[src/rtl/wishbone_initiator.sv]
// wishbone_initiator
// Single-outstanding Wishbone classic initiator. Converts a valid/ready
// command into one bus cycle, retries on rty with a one-cycle backoff,
// bounds every attempt with a timeout and returns a one-cycle response
// carrying read data and a two-bit status code.

module wishbone_initiator #(
  parameter int RETRY_LIMIT = 4,
  parameter int TIMEOUT     = 16
) (
  input  logic        clk_i,
  input  logic        rst_n_i,

  input  logic        cmd_valid_i,
  output logic        cmd_ready_o,
  input  logic [31:0] cmd_adr_i,
  input  logic [3:0]  cmd_sel_i,
  input  logic [31:0] cmd_dat_i,
  input  logic        cmd_we_i,

  output logic        rsp_valid_o,
  output logic [31:0] rsp_dat_o,
  output logic [1:0]  rsp_status_o,

  output logic        wb_cyc_o,
  output logic        wb_stb_o,
  output logic [31:0] wb_adr_o,
  output logic [3:0]  wb_sel_o,
  output logic [31:0] wb_dat_o,
  output logic        wb_we_o,
  input  logic [31:0] wb_dat_i,
  input  logic        wb_ack_i,
  input  logic        wb_err_i,
  input  logic        wb_rty_i
);

  typedef enum logic [1:0] {
    IDLE    = 2'd0,
    BUS     = 2'd1,
    BACKOFF = 2'd2,
    RESP    = 2'd3
  } state_e;

  localparam logic [3:0] RetryLimitC = 4'(RETRY_LIMIT);
  localparam logic [7:0] TimeoutC    = 8'(TIMEOUT);

  localparam logic [1:0] StatusOk             = 2'b00;
  localparam logic [1:0] StatusErr            = 2'b01;
  localparam logic [1:0] StatusRetryExhausted = 2'b10;
  localparam logic [1:0] StatusTimeout        = 2'b11;

  state_e      state_q, state_d;

  logic [31:0] adr_q, adr_d;
  logic [3:0]  sel_q, sel_d;
  logic [31:0] dat_q, dat_d;
  logic        we_q, we_d;

  logic [3:0]  retryCnt_q, retryCnt_d;
  logic [7:0]  timeoutCnt_q, timeoutCnt_d;

  logic [31:0] rspDat_q, rspDat_d;
  logic [1:0]  rspStatus_q, rspStatus_d;

  logic        accept;
  logic        inBus;
  logic        retryExhausted;
  logic [7:0]  timeoutInc;
  logic        timeoutHit;

  // Qualifiers shared by the next-state and datapath logic. The timeout
  // compare uses the incremented value so that stb stays high for exactly
  // TIMEOUT cycles before the attempt is abandoned.
  assign accept         = cmd_valid_i && (state_q == IDLE);
  assign inBus          = (state_q == BUS);
  assign retryExhausted = (retryCnt_q == RetryLimitC);
  assign timeoutInc     = timeoutCnt_q + 8'd1;
  assign timeoutHit     = (timeoutInc == TimeoutC);

  // State register; reset abandons any bus cycle without a response.
  always_ff @(posedge clk_i or negedge rst_n_i) begin
    if (!rst_n_i) begin
      state_q <= IDLE;
    end else begin
      state_q <= state_d;
    end
  end

  // Next-state logic; terminations are only honoured in BUS, err > rty > ack.
  always_comb begin
    state_d = state_q;
    case (state_q)
      IDLE: begin
        if (cmd_valid_i) begin
          state_d = BUS;
        end
      end
      BUS: begin
        if (wb_err_i) begin
          state_d = RESP;
        end else if (wb_rty_i) begin
          state_d = retryExhausted ? RESP : BACKOFF;
        end else if (wb_ack_i) begin
          state_d = RESP;
        end else if (timeoutHit) begin
          state_d = RESP;
        end
      end
      BACKOFF: begin
        state_d = BUS;
      end
      RESP: begin
        state_d = IDLE;
      end
      default: begin
        state_d = IDLE;
      end
    endcase
  end

  // Output decode; all handshake outputs depend on the state register only.
  always_comb begin
    cmd_ready_o = 1'b0;
    wb_cyc_o    = 1'b0;
    wb_stb_o    = 1'b0;
    rsp_valid_o = 1'b0;
    case (state_q)
      IDLE:    cmd_ready_o = 1'b1;
      BUS: begin
        wb_cyc_o = 1'b1;
        wb_stb_o = 1'b1;
      end
      BACKOFF: ;
      RESP:    rsp_valid_o = 1'b1;
      default: ;
    endcase
  end

  // Payload capture: the command is latched once on accept and held stable
  // across every retry of the transaction.
  always_comb begin
    adr_d = adr_q;
    sel_d = sel_q;
    dat_d = dat_q;
    we_d  = we_q;
    if (accept) begin
      adr_d = cmd_adr_i;
      sel_d = cmd_sel_i;
      dat_d = cmd_dat_i;
      we_d  = cmd_we_i;
    end
  end

  // Retry and timeout counters; both restart per transaction, and the
  // timeout counter also restarts after each backoff cycle.
  always_comb begin
    retryCnt_d   = retryCnt_q;
    timeoutCnt_d = timeoutCnt_q;
    if (accept) begin
      retryCnt_d   = 4'd0;
      timeoutCnt_d = 8'd0;
    end else if (inBus) begin
      if (wb_err_i) begin
        timeoutCnt_d = timeoutCnt_q;
      end else if (wb_rty_i) begin
        if (!retryExhausted) begin
          retryCnt_d = retryCnt_q + 4'd1;
        end
      end else if (!wb_ack_i) begin
        timeoutCnt_d = timeoutInc;
      end
    end else if (state_q == BACKOFF) begin
      timeoutCnt_d = 8'd0;
    end
  end

  // Response capture on the edge that leaves BUS; the values then hold
  // until the next response overwrites them.
  always_comb begin
    rspDat_d    = rspDat_q;
    rspStatus_d = rspStatus_q;
    if (inBus) begin
      if (wb_err_i) begin
        rspDat_d    = 32'd0;
        rspStatus_d = StatusErr;
      end else if (wb_rty_i) begin
        if (retryExhausted) begin
          rspDat_d    = 32'd0;
          rspStatus_d = StatusRetryExhausted;
        end
      end else if (wb_ack_i) begin
        rspDat_d    = we_q ? 32'd0 : wb_dat_i;
        rspStatus_d = StatusOk;
      end else if (timeoutHit) begin
        rspDat_d    = 32'd0;
        rspStatus_d = StatusTimeout;
      end
    end
  end

  // Datapath registers, cleared asynchronously together with the state.
  always_ff @(posedge clk_i or negedge rst_n_i) begin
    if (!rst_n_i) begin
      adr_q        <= 32'd0;
      sel_q        <= 4'd0;
      dat_q        <= 32'd0;
      we_q         <= 1'b0;
      retryCnt_q   <= 4'd0;
      timeoutCnt_q <= 8'd0;
      rspDat_q     <= 32'd0;
      rspStatus_q  <= StatusOk;
    end else begin
      adr_q        <= adr_d;
      sel_q        <= sel_d;
      dat_q        <= dat_d;
      we_q         <= we_d;
      retryCnt_q   <= retryCnt_d;
      timeoutCnt_q <= timeoutCnt_d;
      rspDat_q     <= rspDat_d;
      rspStatus_q  <= rspStatus_d;
    end
  end

  assign wb_adr_o     = adr_q;
  assign wb_sel_o     = sel_q;
  assign wb_dat_o     = dat_q;
  assign wb_we_o      = we_q;
  assign rsp_dat_o    = rspDat_q;
  assign rsp_status_o = rspStatus_q;

endmodule

[config.mk]
export PLATFORM = asap7
export DESIGN_NAME = wishbone_initiator
export DESIGN_NICKNAME = d
export VERILOG_FILES = /design/src/rtl/wishbone_initiator.sv
export SDC_FILE = /design/constraint.sdc
export NUM_CORES = 1
export LEC_CHECK = 0
export ABC_AREA = 1
export ABC_CLOCK_PERIOD_IN_PS = 470
export BUFFER_PORTS_ARGS = -buffer_cell BUFx2_ASAP7_75t_R
export CAP_MARGIN = 20
export CORE_UTILIZATION = 45
export CORNER = WC
export CTS_CLUSTER_DIAMETER = 5
export DETAILED_ROUTE_END_ITERATION = 12
export PLACE_DENSITY = 0.72
export SLEW_MARGIN = 20
export SYNTH_ARGS = -nofsm -noshare
export SYNTH_HDL_FRONTEND = slang
export SYNTH_SLANG_ARGS = --single-unit
[constraint.sdc]
# times in ps, capacitances in fF
create_clock -name clk_i -period 470 [get_ports clk_i]
set_input_delay 94 -clock clk_i [delete_from_list [all_inputs] [get_ports clk_i]]
set_output_delay 94 -clock clk_i [all_outputs]
set_load 2 [all_outputs]
==> qor.txt, run 1 <==
Status: finished, final reports clean
Critical Path End Type: flip-flop
Inst Count DP: 1044
Fin crit share: 0.9626
Synthesized area: 88.66 um^2
Root buffer cell: BUFx4
Vias in the first global route: 6622
M4 routed WL: 189 um
Max Cap Viol: 0
Cell mode on critical path: NAND2x2
Top-area cell type share of the netlist area: 0.5002
Global-route wire length before repair: 3.240 mm
Synth Instances: 629
Worst path cell trace: NOR2x2 -> NAND2x2 -> NOR2x1 -> XOR2x2 -> AOI21x1 -> BUFx6f -> OAI21x1 -> NAND2x2
Setup ws final: 17.56 ps
FMAX: 2210 MHz
CTS tree: done
Antenna cells: 0
Pwr dens: 9509 nW/um^2
DR vias: 6921
Critical Path Fanout Max: 30
Max layer used: M5
Slew HR: 0.3915
HP Class: in -> reg
Detail-routed net length per standard cell: 1.762 um
Post-synthesis cell type count: 27
Commonest non-fill, non-tap cell in the layout: BUFx2
CP Class: reg -> reg
Worst-Margin Slew: 194.7 ps
Non-Filler Instances: 1148
Die area: 257.2 um^2
DRT antenna net count: 0
Clk pin slew, worst setup/hold paths: 22 ps
Count of input and output buffers: 213
Number of cell rows: 51
GRT overflow: 0
Setup-failing EPs final: 0
Post-synthesis sequential area ratio: 0.5002
Synth-to-layout area growth: 37.03%
Fin. Hold Viols: 0
Commonest non-fill, non-tap cells in the layout: BUFx2, INVx1, DFFASRHQNx1, TIEHIx1, NOR2x1
Hold slack final: 8.853 ps
Routed wire length: 2.023 mm
Largest net degree at the start of global routing: 62
CP max-delay cell: DFFASRHQNx1
GPL Wtd Cong: 0.5561
Core area: 192.6 um^2
Htree depth: 4
Longest Clk Path Bufs: 2
GRT Total Usage: 0.09717
Share of cells above drive strength 1: 0.3709
Synth area leader: DFFASRHQNx1
Critical path's top delay family: flip-flops
CP Data Required Time: 558 ps
Startpoint types: flip-flop
DP HPWL: 1.468 mm
Final Skew: 7.314 ps
DRT Pass-1 Iters: 4
Placed Area: 111.4 um^2
CTS Buf Count: 17
Worst VDD drop: 2.818 mV
Initial Utilization: 0.4604
CP arrival: 541 ps
DR iter-0 viols: 140
Synth area leaders: DFFASRHQNx1, NOR2x1, AO21x1
Clock Sink Count: 117
Die width: 16.04 um
Height of the die: 16.04 um
Max-slew violation count: 0
Vias per cell: 6.029
DRT M2 WL: 686 um
Setup TNS: 0 ps
Leak: 1205 nW
Average size of a mapped cell: 0.1410 um^2
Clock latency on the worst-skew pair: 122 ps
CP max stage delay: 122 ps
Seq cells post-synth: 117
Unrepaired setup endpoints after global routing: false
Setup WS pre-CTS: 29.62 ps
Final instance area: 121.5 um^2
Routed wl M3: 993 um
# IOs: 214
WP buf/inv: 1
Final nets: 1140
Clock period minus worst slack: 452.4 ps
Synth warn: 1
DRC viols: 0
## state kept, by name, summed over array words and instances, names as in the netlist
| register | cells |
|---|---|
| retryCnt_q | 4 |
| rsp_dat_o | 32 |
| rsp_status_o | 2 |
| state_q | 2 |
| timeoutCnt_q | 8 |
| wb_adr_o | 32 |
| wb_dat_o | 32 |
| wb_sel_o | 4 |
| wb_we_o | 1 |
## final timing paths
path                                                  start                        end  slack (ps)  depth (start not counted)
worst min register to register    retryCnt_q[1]$_DFFE_PN0P_  retryCnt_q[1]$_DFFE_PN0P_          94                          1
max in group asynchronous                           rst_n_i   wb_dat_o[31]$_DFFE_PN0P_         301                          3
worst min-delay path                          cmd_dat_i[11]   wb_dat_o[11]$_DFFE_PN0P_           9                          2
worst max register to register  timeoutCnt_q[5]$_DFFE_PN0P_   rsp_dat_o[8]$_DFFE_PN0P_          18                          8
min in group asynchronous                           rst_n_i  rsp_dat_o[30]$_DFFE_PN0P_          27                          2
worst max-delay path            timeoutCnt_q[5]$_DFFE_PN0P_   rsp_dat_o[8]$_DFFE_PN0P_          18                          8
## repair_timing
action | CTS | global route
setup buffers | 2 | 1
pin swaps | 0 | 0
hold endpoints to repair | 53 | 16
setup endpoints to repair | 1 | 2
hold buffers | 53 | 16
resized for setup | 0 | 0
## final cells by class
type	count	area, um^2
tap	102	2.974
timing repair buffer	309	23.18
tie	117	5.118
clock buffer	19	3.645
fill	1040	71.09
clock inverter	13	1.225
inverter	122	5.351
sequential	117	44.35
multi-input combinational	349	35.65
## cell usage after synthesis
cell type and count:
AND2x2 5, AND3x1 3, AND5x1 32, AO21x1 79
AO21x2 1, AOI21x1 7, AOI221x1 1, AOI22x1 1
BUFx2 32, BUFx3 4, BUFx6f 4, DFFASRHQNx1 117
INVx1 121, INVx2 1, NAND2x1 46, NAND2x2 32
NAND3x1 1, NOR2x1 87, NOR2x2 4, NOR3x1 2
OA21x2 1, OAI21x1 40, OAI22x1 2, OR2x2 1
OR4x1 2, TIEHIx1 1, XOR2x2 2
## report_power, final
part           leakage [nW]  internal (mW)  switching (mW)
Sequential              252          0.329          0.0594
Combinational           858          0.229           0.293
Clock                  95.2          0.138           0.105
## cell families (layout without fill, tap and decap cells)
logic type,count (synthesis),after routing,share of synthesized area
buffers and inverters,162,463,0.09719
AOI/OAI and AO/OA,132,132,0.1493
DFF,117,117,0.5002
and+or+nand+nor,215,215,0.2491
xor gates and xnor gates,2,2,0.003618
other,1,117,0.0004933
## through the flow
| step | utilization | power [mW] |
|---|---|---|
| final | 0.6309 | 1.155 |
| after global routing | 0.6309 | 1.201 |
| after CTS | 0.6244 | 1.159 |
| after detailed placement | 0.5782 | 0.9045 |
| after global placement | 0.5782 | 0.8998 |
| after floorplan | - | 0.7532 |
## worst reg2reg max path, delay by kind of cell (launching register included)
family,cells,stage delay [ps]
DFF,1,122
AOI/OAI and AO/OA,2,75
xor gates and xnor gates,1,47
buffers and inverters,1,58
and+or+nand+nor,4,117
## metal layers
layer | global-route usage | up-vias
M7 | 0 | -
M6 | 0 | 0
M5 | 0.04787 | 0
M4 | 0.03675 | 155
M3 | 0.1930 | 450
M2 | 0.2015 | 3647
M1 | - | 2669
Note: power is estimated with default switching activity, not from simulation.
==> run 2: changes to the inputs <==
- ABC_CLOCK_PERIOD_IN_PS: 470 -> 430
- CORE_UTILIZATION: 45 -> 40
- PLACE_DENSITY: 0.72 -> 0.66
- clock period: 470 -> 430 ps (I/O delays scaled with it)
==> qor.txt, run 2 (synthesis gave the netlist of run 1 again) <==
GRT Total Usage: 0.08903 (-0.008142)
Final Skew: 8.788 ps (+1.475 ps)
DRT antenna net count: 0 (unchanged)
DRC viols: 0 (unchanged)
Setup TNS: 0 ps (unchanged)
Reg2Reg Depth: 8 (unchanged)
Antenna cells: 0 (unchanged)
Worst reg2reg startpoint: timeoutCnt_q[6]$_DFFE_PN0P_
Crit path to: cmd_ready_o
FMAX: 2340 MHz
DR vias: 6977 (+0.81%)
Vias in the first global route: 6740 (+1.8%)
Clk pin slew, worst setup/hold paths: 22 ps (about the same)
Count of input and output buffers: 213 (unchanged)
Fin crit share: 0.9937
CP arrival: 341 ps (-199 ps)
# IOs: 214 (unchanged)
DP HPWL: 1.542 mm (+5.0%)
Detail-routed net length per standard cell: 1.769 um (+0.37%)
HP Class: in -> async
Leak: 1253 nW (+4.0%)
GRT overflow: 0 (unchanged)
Root buffer cell: BUFx4
Commonest non-fill, non-tap cell in the layout: BUFx2
Pwr dens: 10420 nW/um^2 (+9.6%)
Max-slew violation count: 0 (unchanged)
Share of cells above drive strength 1: 0.3835 (+0.01252)
Final nets: 1159 (+1.7%)
Clock Sink Count: 117 (unchanged)
Startpoint types: flip-flop
Critical Path Fanout Max: 4 (-87%)
Die area: 285.2 um^2 (+11%)
Worst-Margin Slew: 159.1 ps (-35.60 ps)
Htree depth: 4 (unchanged)
Number of cell rows: 54 (+5.9%)
RR Endpoint: rsp_dat_o[6]$_DFFE_PN0P_
Routed wire length: 2.073 mm (+2.5%)
Longest Clk Path Bufs: 2 (unchanged)
Core area: 216.5 um^2 (+12%)
Vias per cell: 5.953 (-1.3%)
CTS Buf Count: 17 (unchanged)
CP Data Required Time: 344 ps (-214 ps)
Initial Utilization: 0.4095 (-0.05087)
Flop2flop setup slack: 3 ps (-14 ps)
GPL Wtd Cong: 0.5624 (+1.1%)
Worst VDD drop: 3.105 mV (+10%)
DR iter-0 viols: 139 (-0.71%)
Slew HR: 0.5027 (+0.1113)
Clock period minus worst slack: 427.3 ps
Clock latency on the worst-skew pair: 122 ps (about the same)
CP Class: reg -> out
Commonest non-fill, non-tap cells in the layout: BUFx2, INVx1, DFFASRHQNx1, TIEHIx1, NOR2x1
Unrepaired setup endpoints after global routing: true
Critical Path End Type: primary output
Status: finished, final reports clean
Largest net degree at the start of global routing: 50 (-19%)
Global-route wire length before repair: 3.281 mm (+1.3%)
CTS tree: done
Synth-to-layout area growth: 39.76%
Hold slack final: 7.367 ps (-1.487 ps)
Die width: 16.89 um (+5.3%)
Non-Filler Instances: 1172 (+2.1%)
DRT Pass-1 Iters: 3 (-1)
Setup-failing EPs final: 0 (unchanged)
Inst Count DP: 1061 (+1.6%)
CP Launch Point: state_q[1]$_DFFE_PN0P_
Max Cap Viol: 0 (unchanged)
Fin. Hold Viols: 0 (unchanged)
Height of the die: 16.89 um (+5.3%)
[run 2: cell types whose count changed in the layout (fill, tap and decap cells not counted)]
| cell | before | now |
|---|---|---|
| INVx3 | 4 | 2 |
| INVx4 | 2 | 3 |
| INVx1 | 121 | 119 |
| BUFx5 | 5 | 7 |
| BUFx10 | 17 | 19 |
| INVx6 | 3 | 2 |
| BUFx4f | 0 | 1 |
| INVx2 | 1 | 3 |
| CKINVDCx5p33 | 0 | 1 |
| BUFx6f | 5 | 9 |
| BUFx2 | 295 | 305 |
[run 2: per-layer routing]
layer	share of wire	vias up	wire, um	track usage
M7	0	-	0	0
M6	0	0	0	0
M5	0.061	0	126	0.03587
M4	0.095	148	197	0.03063
M3	0.49	451	1023	0.1790
M2	0.35	3672	725	0.1922
M1	-	2706	-	-
[run 2: critical path: stages (launching register included)]
cell	delay, ps
DFFASRHQNx1	113
NAND2x1	53
INVx2	22
BUFx6f	29
[run 2: report_power, final]
part	switching (mW)	leakage [nW]	internal (mW)
combinational	0.326	904	0.267
sequential	0.0649	252	0.360
clock	0.116	97.6	0.156
[run 2: area by class of cell]
class	instances	area, um^2
Fill cell	1147	92.60
Sequential cell	117	44.35
Multi-Input combinational cell	349	35.65
Timing Repair Buffer	328	25.12
Inverter	122	5.380
Tie cell	117	5.118
Clock buffer	19	3.776
Tap cell	108	3.149
Clock inverter	12	1.371
[run 2: how the worst min path moves through the flow]
stage	start	endpoint	depth (start not counted)
final	rst_n_i	rsp_status_o[0]$_DFFE_PN0P_	2
after global routing	rst_n_i	rsp_status_o[0]$_DFFE_PN0P_	2
after CTS	rst_n_i	rsp_status_o[0]$_DFFE_PN0P_	2
after detailed placement	rsp_dat_o[0]$_DFFE_PN0P_	rsp_dat_o[0]$_DFFE_PN0P_	3
after global placement	rsp_status_o[0]$_DFFE_PN0P_	rsp_status_o[0]$_DFFE_PN0P_	3
after floorplan	rst_n_i	retryCnt_q[0]$_DFFE_PN0P_	0
[run 2: what timing repair did]
item / CTS / global route
setup buffers: 4 / 4
endpoints found under the hold margin: 115 / 0
pin swaps: 0 / 3
resized for setup: 0 / 6
hold buffers: 71 / 0
gates cloned: 0 / 1
setup endpoints to repair: 4 / 27
[run 2: per-stage QoR]
step | instance area [um^2] | worst slack [ps] | util | power [mW]
6_report | 123.9 | 2.727 | 0.5723 | 1.291
3_5_place_dp | 112.7 | 9.373 | 0.5207 | 1.002
5_1_grt | 123.9 | -12.31 | 0.5723 | 1.344
4_1_cts | 123.4 | -6.279 | 0.5698 | 1.289
3_3_place_gp | 112.7 | 18.25 | 0.5207 | 0.9972
2_1_floorplan | 93.73 | -12.04 | - | 0.8232
==> run 3: changes to the inputs <==
--- a/config.mk
+++ b/config.mk
@@ -8,3 +8,3 @@
 export ABC_AREA = 1
-export ABC_CLOCK_PERIOD_IN_PS = 430
+export ABC_CLOCK_PERIOD_IN_PS = 550
 export BUFFER_PORTS_ARGS = -buffer_cell BUFx2_ASAP7_75t_R
==> constraint.sdc (replaced) <==
# times in ps, capacitances in fF
create_clock -name clk_i -period 550 [get_ports clk_i]
set_input_delay 165 -clock clk_i [delete_from_list [all_inputs] [get_ports clk_i]]
set_output_delay 165 -clock clk_i [all_outputs]
set_load 2 [all_outputs]
==> qor.txt, run 3 (synthesis gave the netlist of run 1 again) <==
Status: finished, final reports clean
Placed Area: 111.1 um^2 (-1.5%)
Number of cell rows: 54 (unchanged)
Longest Clk Path Bufs: 2 (unchanged)
# IOs: 214 (unchanged)
Synth-to-layout area growth: 30.92%
Clock Sink Count: 117 (unchanged)
DRC viols: 0 (unchanged)
Global-route wire length before repair: 3.131 mm (-4.6%)
Worst VDD drop: 2.495 mV (-20%)
Root buffer cell: BUFx4
GRT overflow: 0 (unchanged)
Vias in the first global route: 6058 (-10%)
Clk pin slew, worst setup/hold paths: 23 ps (about the same)
M4 routed WL: 192 um (-2.5%)
Unrepaired setup endpoints after global routing: false
Hold slack final: 61.54 ps (+54.18 ps)
Critical Path End Type: primary output
Startpoint types: flip-flop
Inst Count DP: 1045 (-1.5%)
Die width: 16.89 um (unchanged)
Routed wire length: 1.981 mm (-4.4%)
Largest net degree at the start of global routing: 51 (+2.0%)
Non-Filler Instances: 1079 (-7.9%)
Setup TNS: 0 ps (unchanged)
Height of the die: 16.89 um (unchanged)
Max-slew violation count: 0 (unchanged)
DRT antenna net count: 0 (unchanged)
Final Skew: 8.489 ps (-0.2997 ps)
Pwr Total: 0.9744 mW (-25%)
DRT Pass-1 Iters: 4 (+1)
FMAX: 1903 MHz
GPL Wtd Cong: 0.5397 (-4.0%)
Core area: 216.5 um^2 (unchanged)
Clock latency on the worst-skew pair: 122 ps (about the same)
Detail-routed net length per standard cell: 1.836 um (+3.8%)
CTS tree: done
Vias per cell: 6.009 (+0.94%)
Worst-Margin Slew: 167.0 ps (+7.856 ps)
Pwr dens: 8395 nW/um^2 (-19%)
DR iter-0 viols: 118 (-15%)
Commonest non-fill, non-tap cell in the layout: BUFx2
Filler instances: 1235 (+7.7%)
Commonest non-fill, non-tap cells in the layout: BUFx2, INVx1, DFFASRHQNx1, TIEHIx1, NOR2x1
CP Data Required Time: 385 ps (+41 ps)
Die area: 285.2 um^2 (unchanged)
Post-CTS setup buffers: 0 (-4)
Final instance area: 116.1 um^2 (-6.3%)
Htree depth: 4 (unchanged)
Critical Path Fanout Max: 5 (+1)
Final nets: 1065 (-8.1%)
Fin. Hold Viols: 0 (unchanged)
Fin crit share: 0.9555
Slew HR: 0.4782 (-0.02455)
Routed wl M3: 893 um (-13%)
DP HPWL: 1.477 mm (-4.2%)
CP Class: reg -> out
DRT M2 WL: 709 um (-2.2%)
Hold-fix buffers, CTS: 0 (-100%)
Share of cells above drive strength 1: 0.3223 (-0.06111)
Initial Utilization: 0.4095 (unchanged)
Antenna cells: 0 (unchanged)
CTS Buf Count: 17 (unchanged)
DR vias: 6484 (-7.1%)
Max Cap Viol: 0 (unchanged)
Resize count post-CTS: 0 (unchanged)
CP arrival: 361 ps (+19 ps)
Leak: 1127 nW (-10%)
Setup-failing EPs final: 0 (unchanged)
GRT Total Usage: 0.08597 (-0.003062)
HP Class: in -> async
Clock period minus worst slack: 525.5 ps
Count of input and output buffers: 213 (unchanged)
[run 3: cell count changes in the layout (fill, tap and decap cells not counted), sizes merged]
cell | before | now
BUF | 347 | 253
INV | 133 | 135
CKINVDC | 1 | 0
[run 3: critical path: stages, from the launching register on]
cell	delay, ps
DFFASRHQNx1	126
NAND2x1	43
INVx1	29
BUFx2	40
[run 3: report_power, final]
part           switching, mW  internal [mW]  total, mW
clock                 0.0922          0.118      0.210
combinational          0.242          0.187      0.429
sequential            0.0532          0.282      0.335
total                  0.387          0.586      0.974
[run 3: path summary, 6_finish.rpt]
kind | from | end | slack [ps] | depth (start not counted)
setup / recovery | state_q[0]$_DFFE_PN0P_ | cmd_ready_o | 24 | 3
hold / removal | rst_n_i | timeoutCnt_q[6]$_DFFE_PN0P_ | 62 | 1
setup reg to reg | timeoutCnt_q[3]$_DFFE_PN0P_ | rsp_dat_o[10]$_DFFE_PN0P_ | 85 | 8
hold reg to reg | retryCnt_q[1]$_DFFE_PN0P_ | retryCnt_q[1]$_DFFE_PN0P_ | 94 | 1
max in group asynchronous | rst_n_i | wb_dat_o[27]$_DFFE_PN0P_ | 332 | 2
min in group clk_i | cmd_dat_i[24] | wb_dat_o[24]$_DFFE_PN0P_ | 72 | 2
[run 3: cell type report]
| cell class | count | area, um^2 | share of cell area |
|---|---|---|---|
| multi-input cells | 349 | 35.65 | 0.3071 |
| repair buffers | 234 | 17.58 | 0.1515 |
| well taps | 108 | 3.149 | 0.02713 |
| tie cells | 117 | 5.118 | 0.04409 |
| inverters | 122 | 5.351 | 0.04610 |
| flip-flops and latches | 117 | 44.35 | 0.3821 |
| clock buffers | 19 | 3.645 | 0.03140 |
| clock inverters | 13 | 1.225 | 0.01055 |
[run 3: per-stage QoR]
| step | worst slack [ps] | utilization |
|---|---|---|
| 6_report | 24.47 | 0.5361 |
| 3_3_place_gp | 41.42 | 0.5129 |
| 4_1_cts | 4.200 | 0.5354 |
| 2_1_floorplan | 74.57 | - |
| 3_5_place_dp | 36.83 | 0.5129 |
| 5_1_grt | 8.046 | 0.5361 |
[run 3: layer usage]
metal | part of all wire | track usage
M3 | 0.45 | 0.1578
M6 | 0 | 0
M2 | 0.36 | 0.1904
M5 | 0.093 | 0.04701
M4 | 0.097 | 0.03243
M7 | 0 | 0
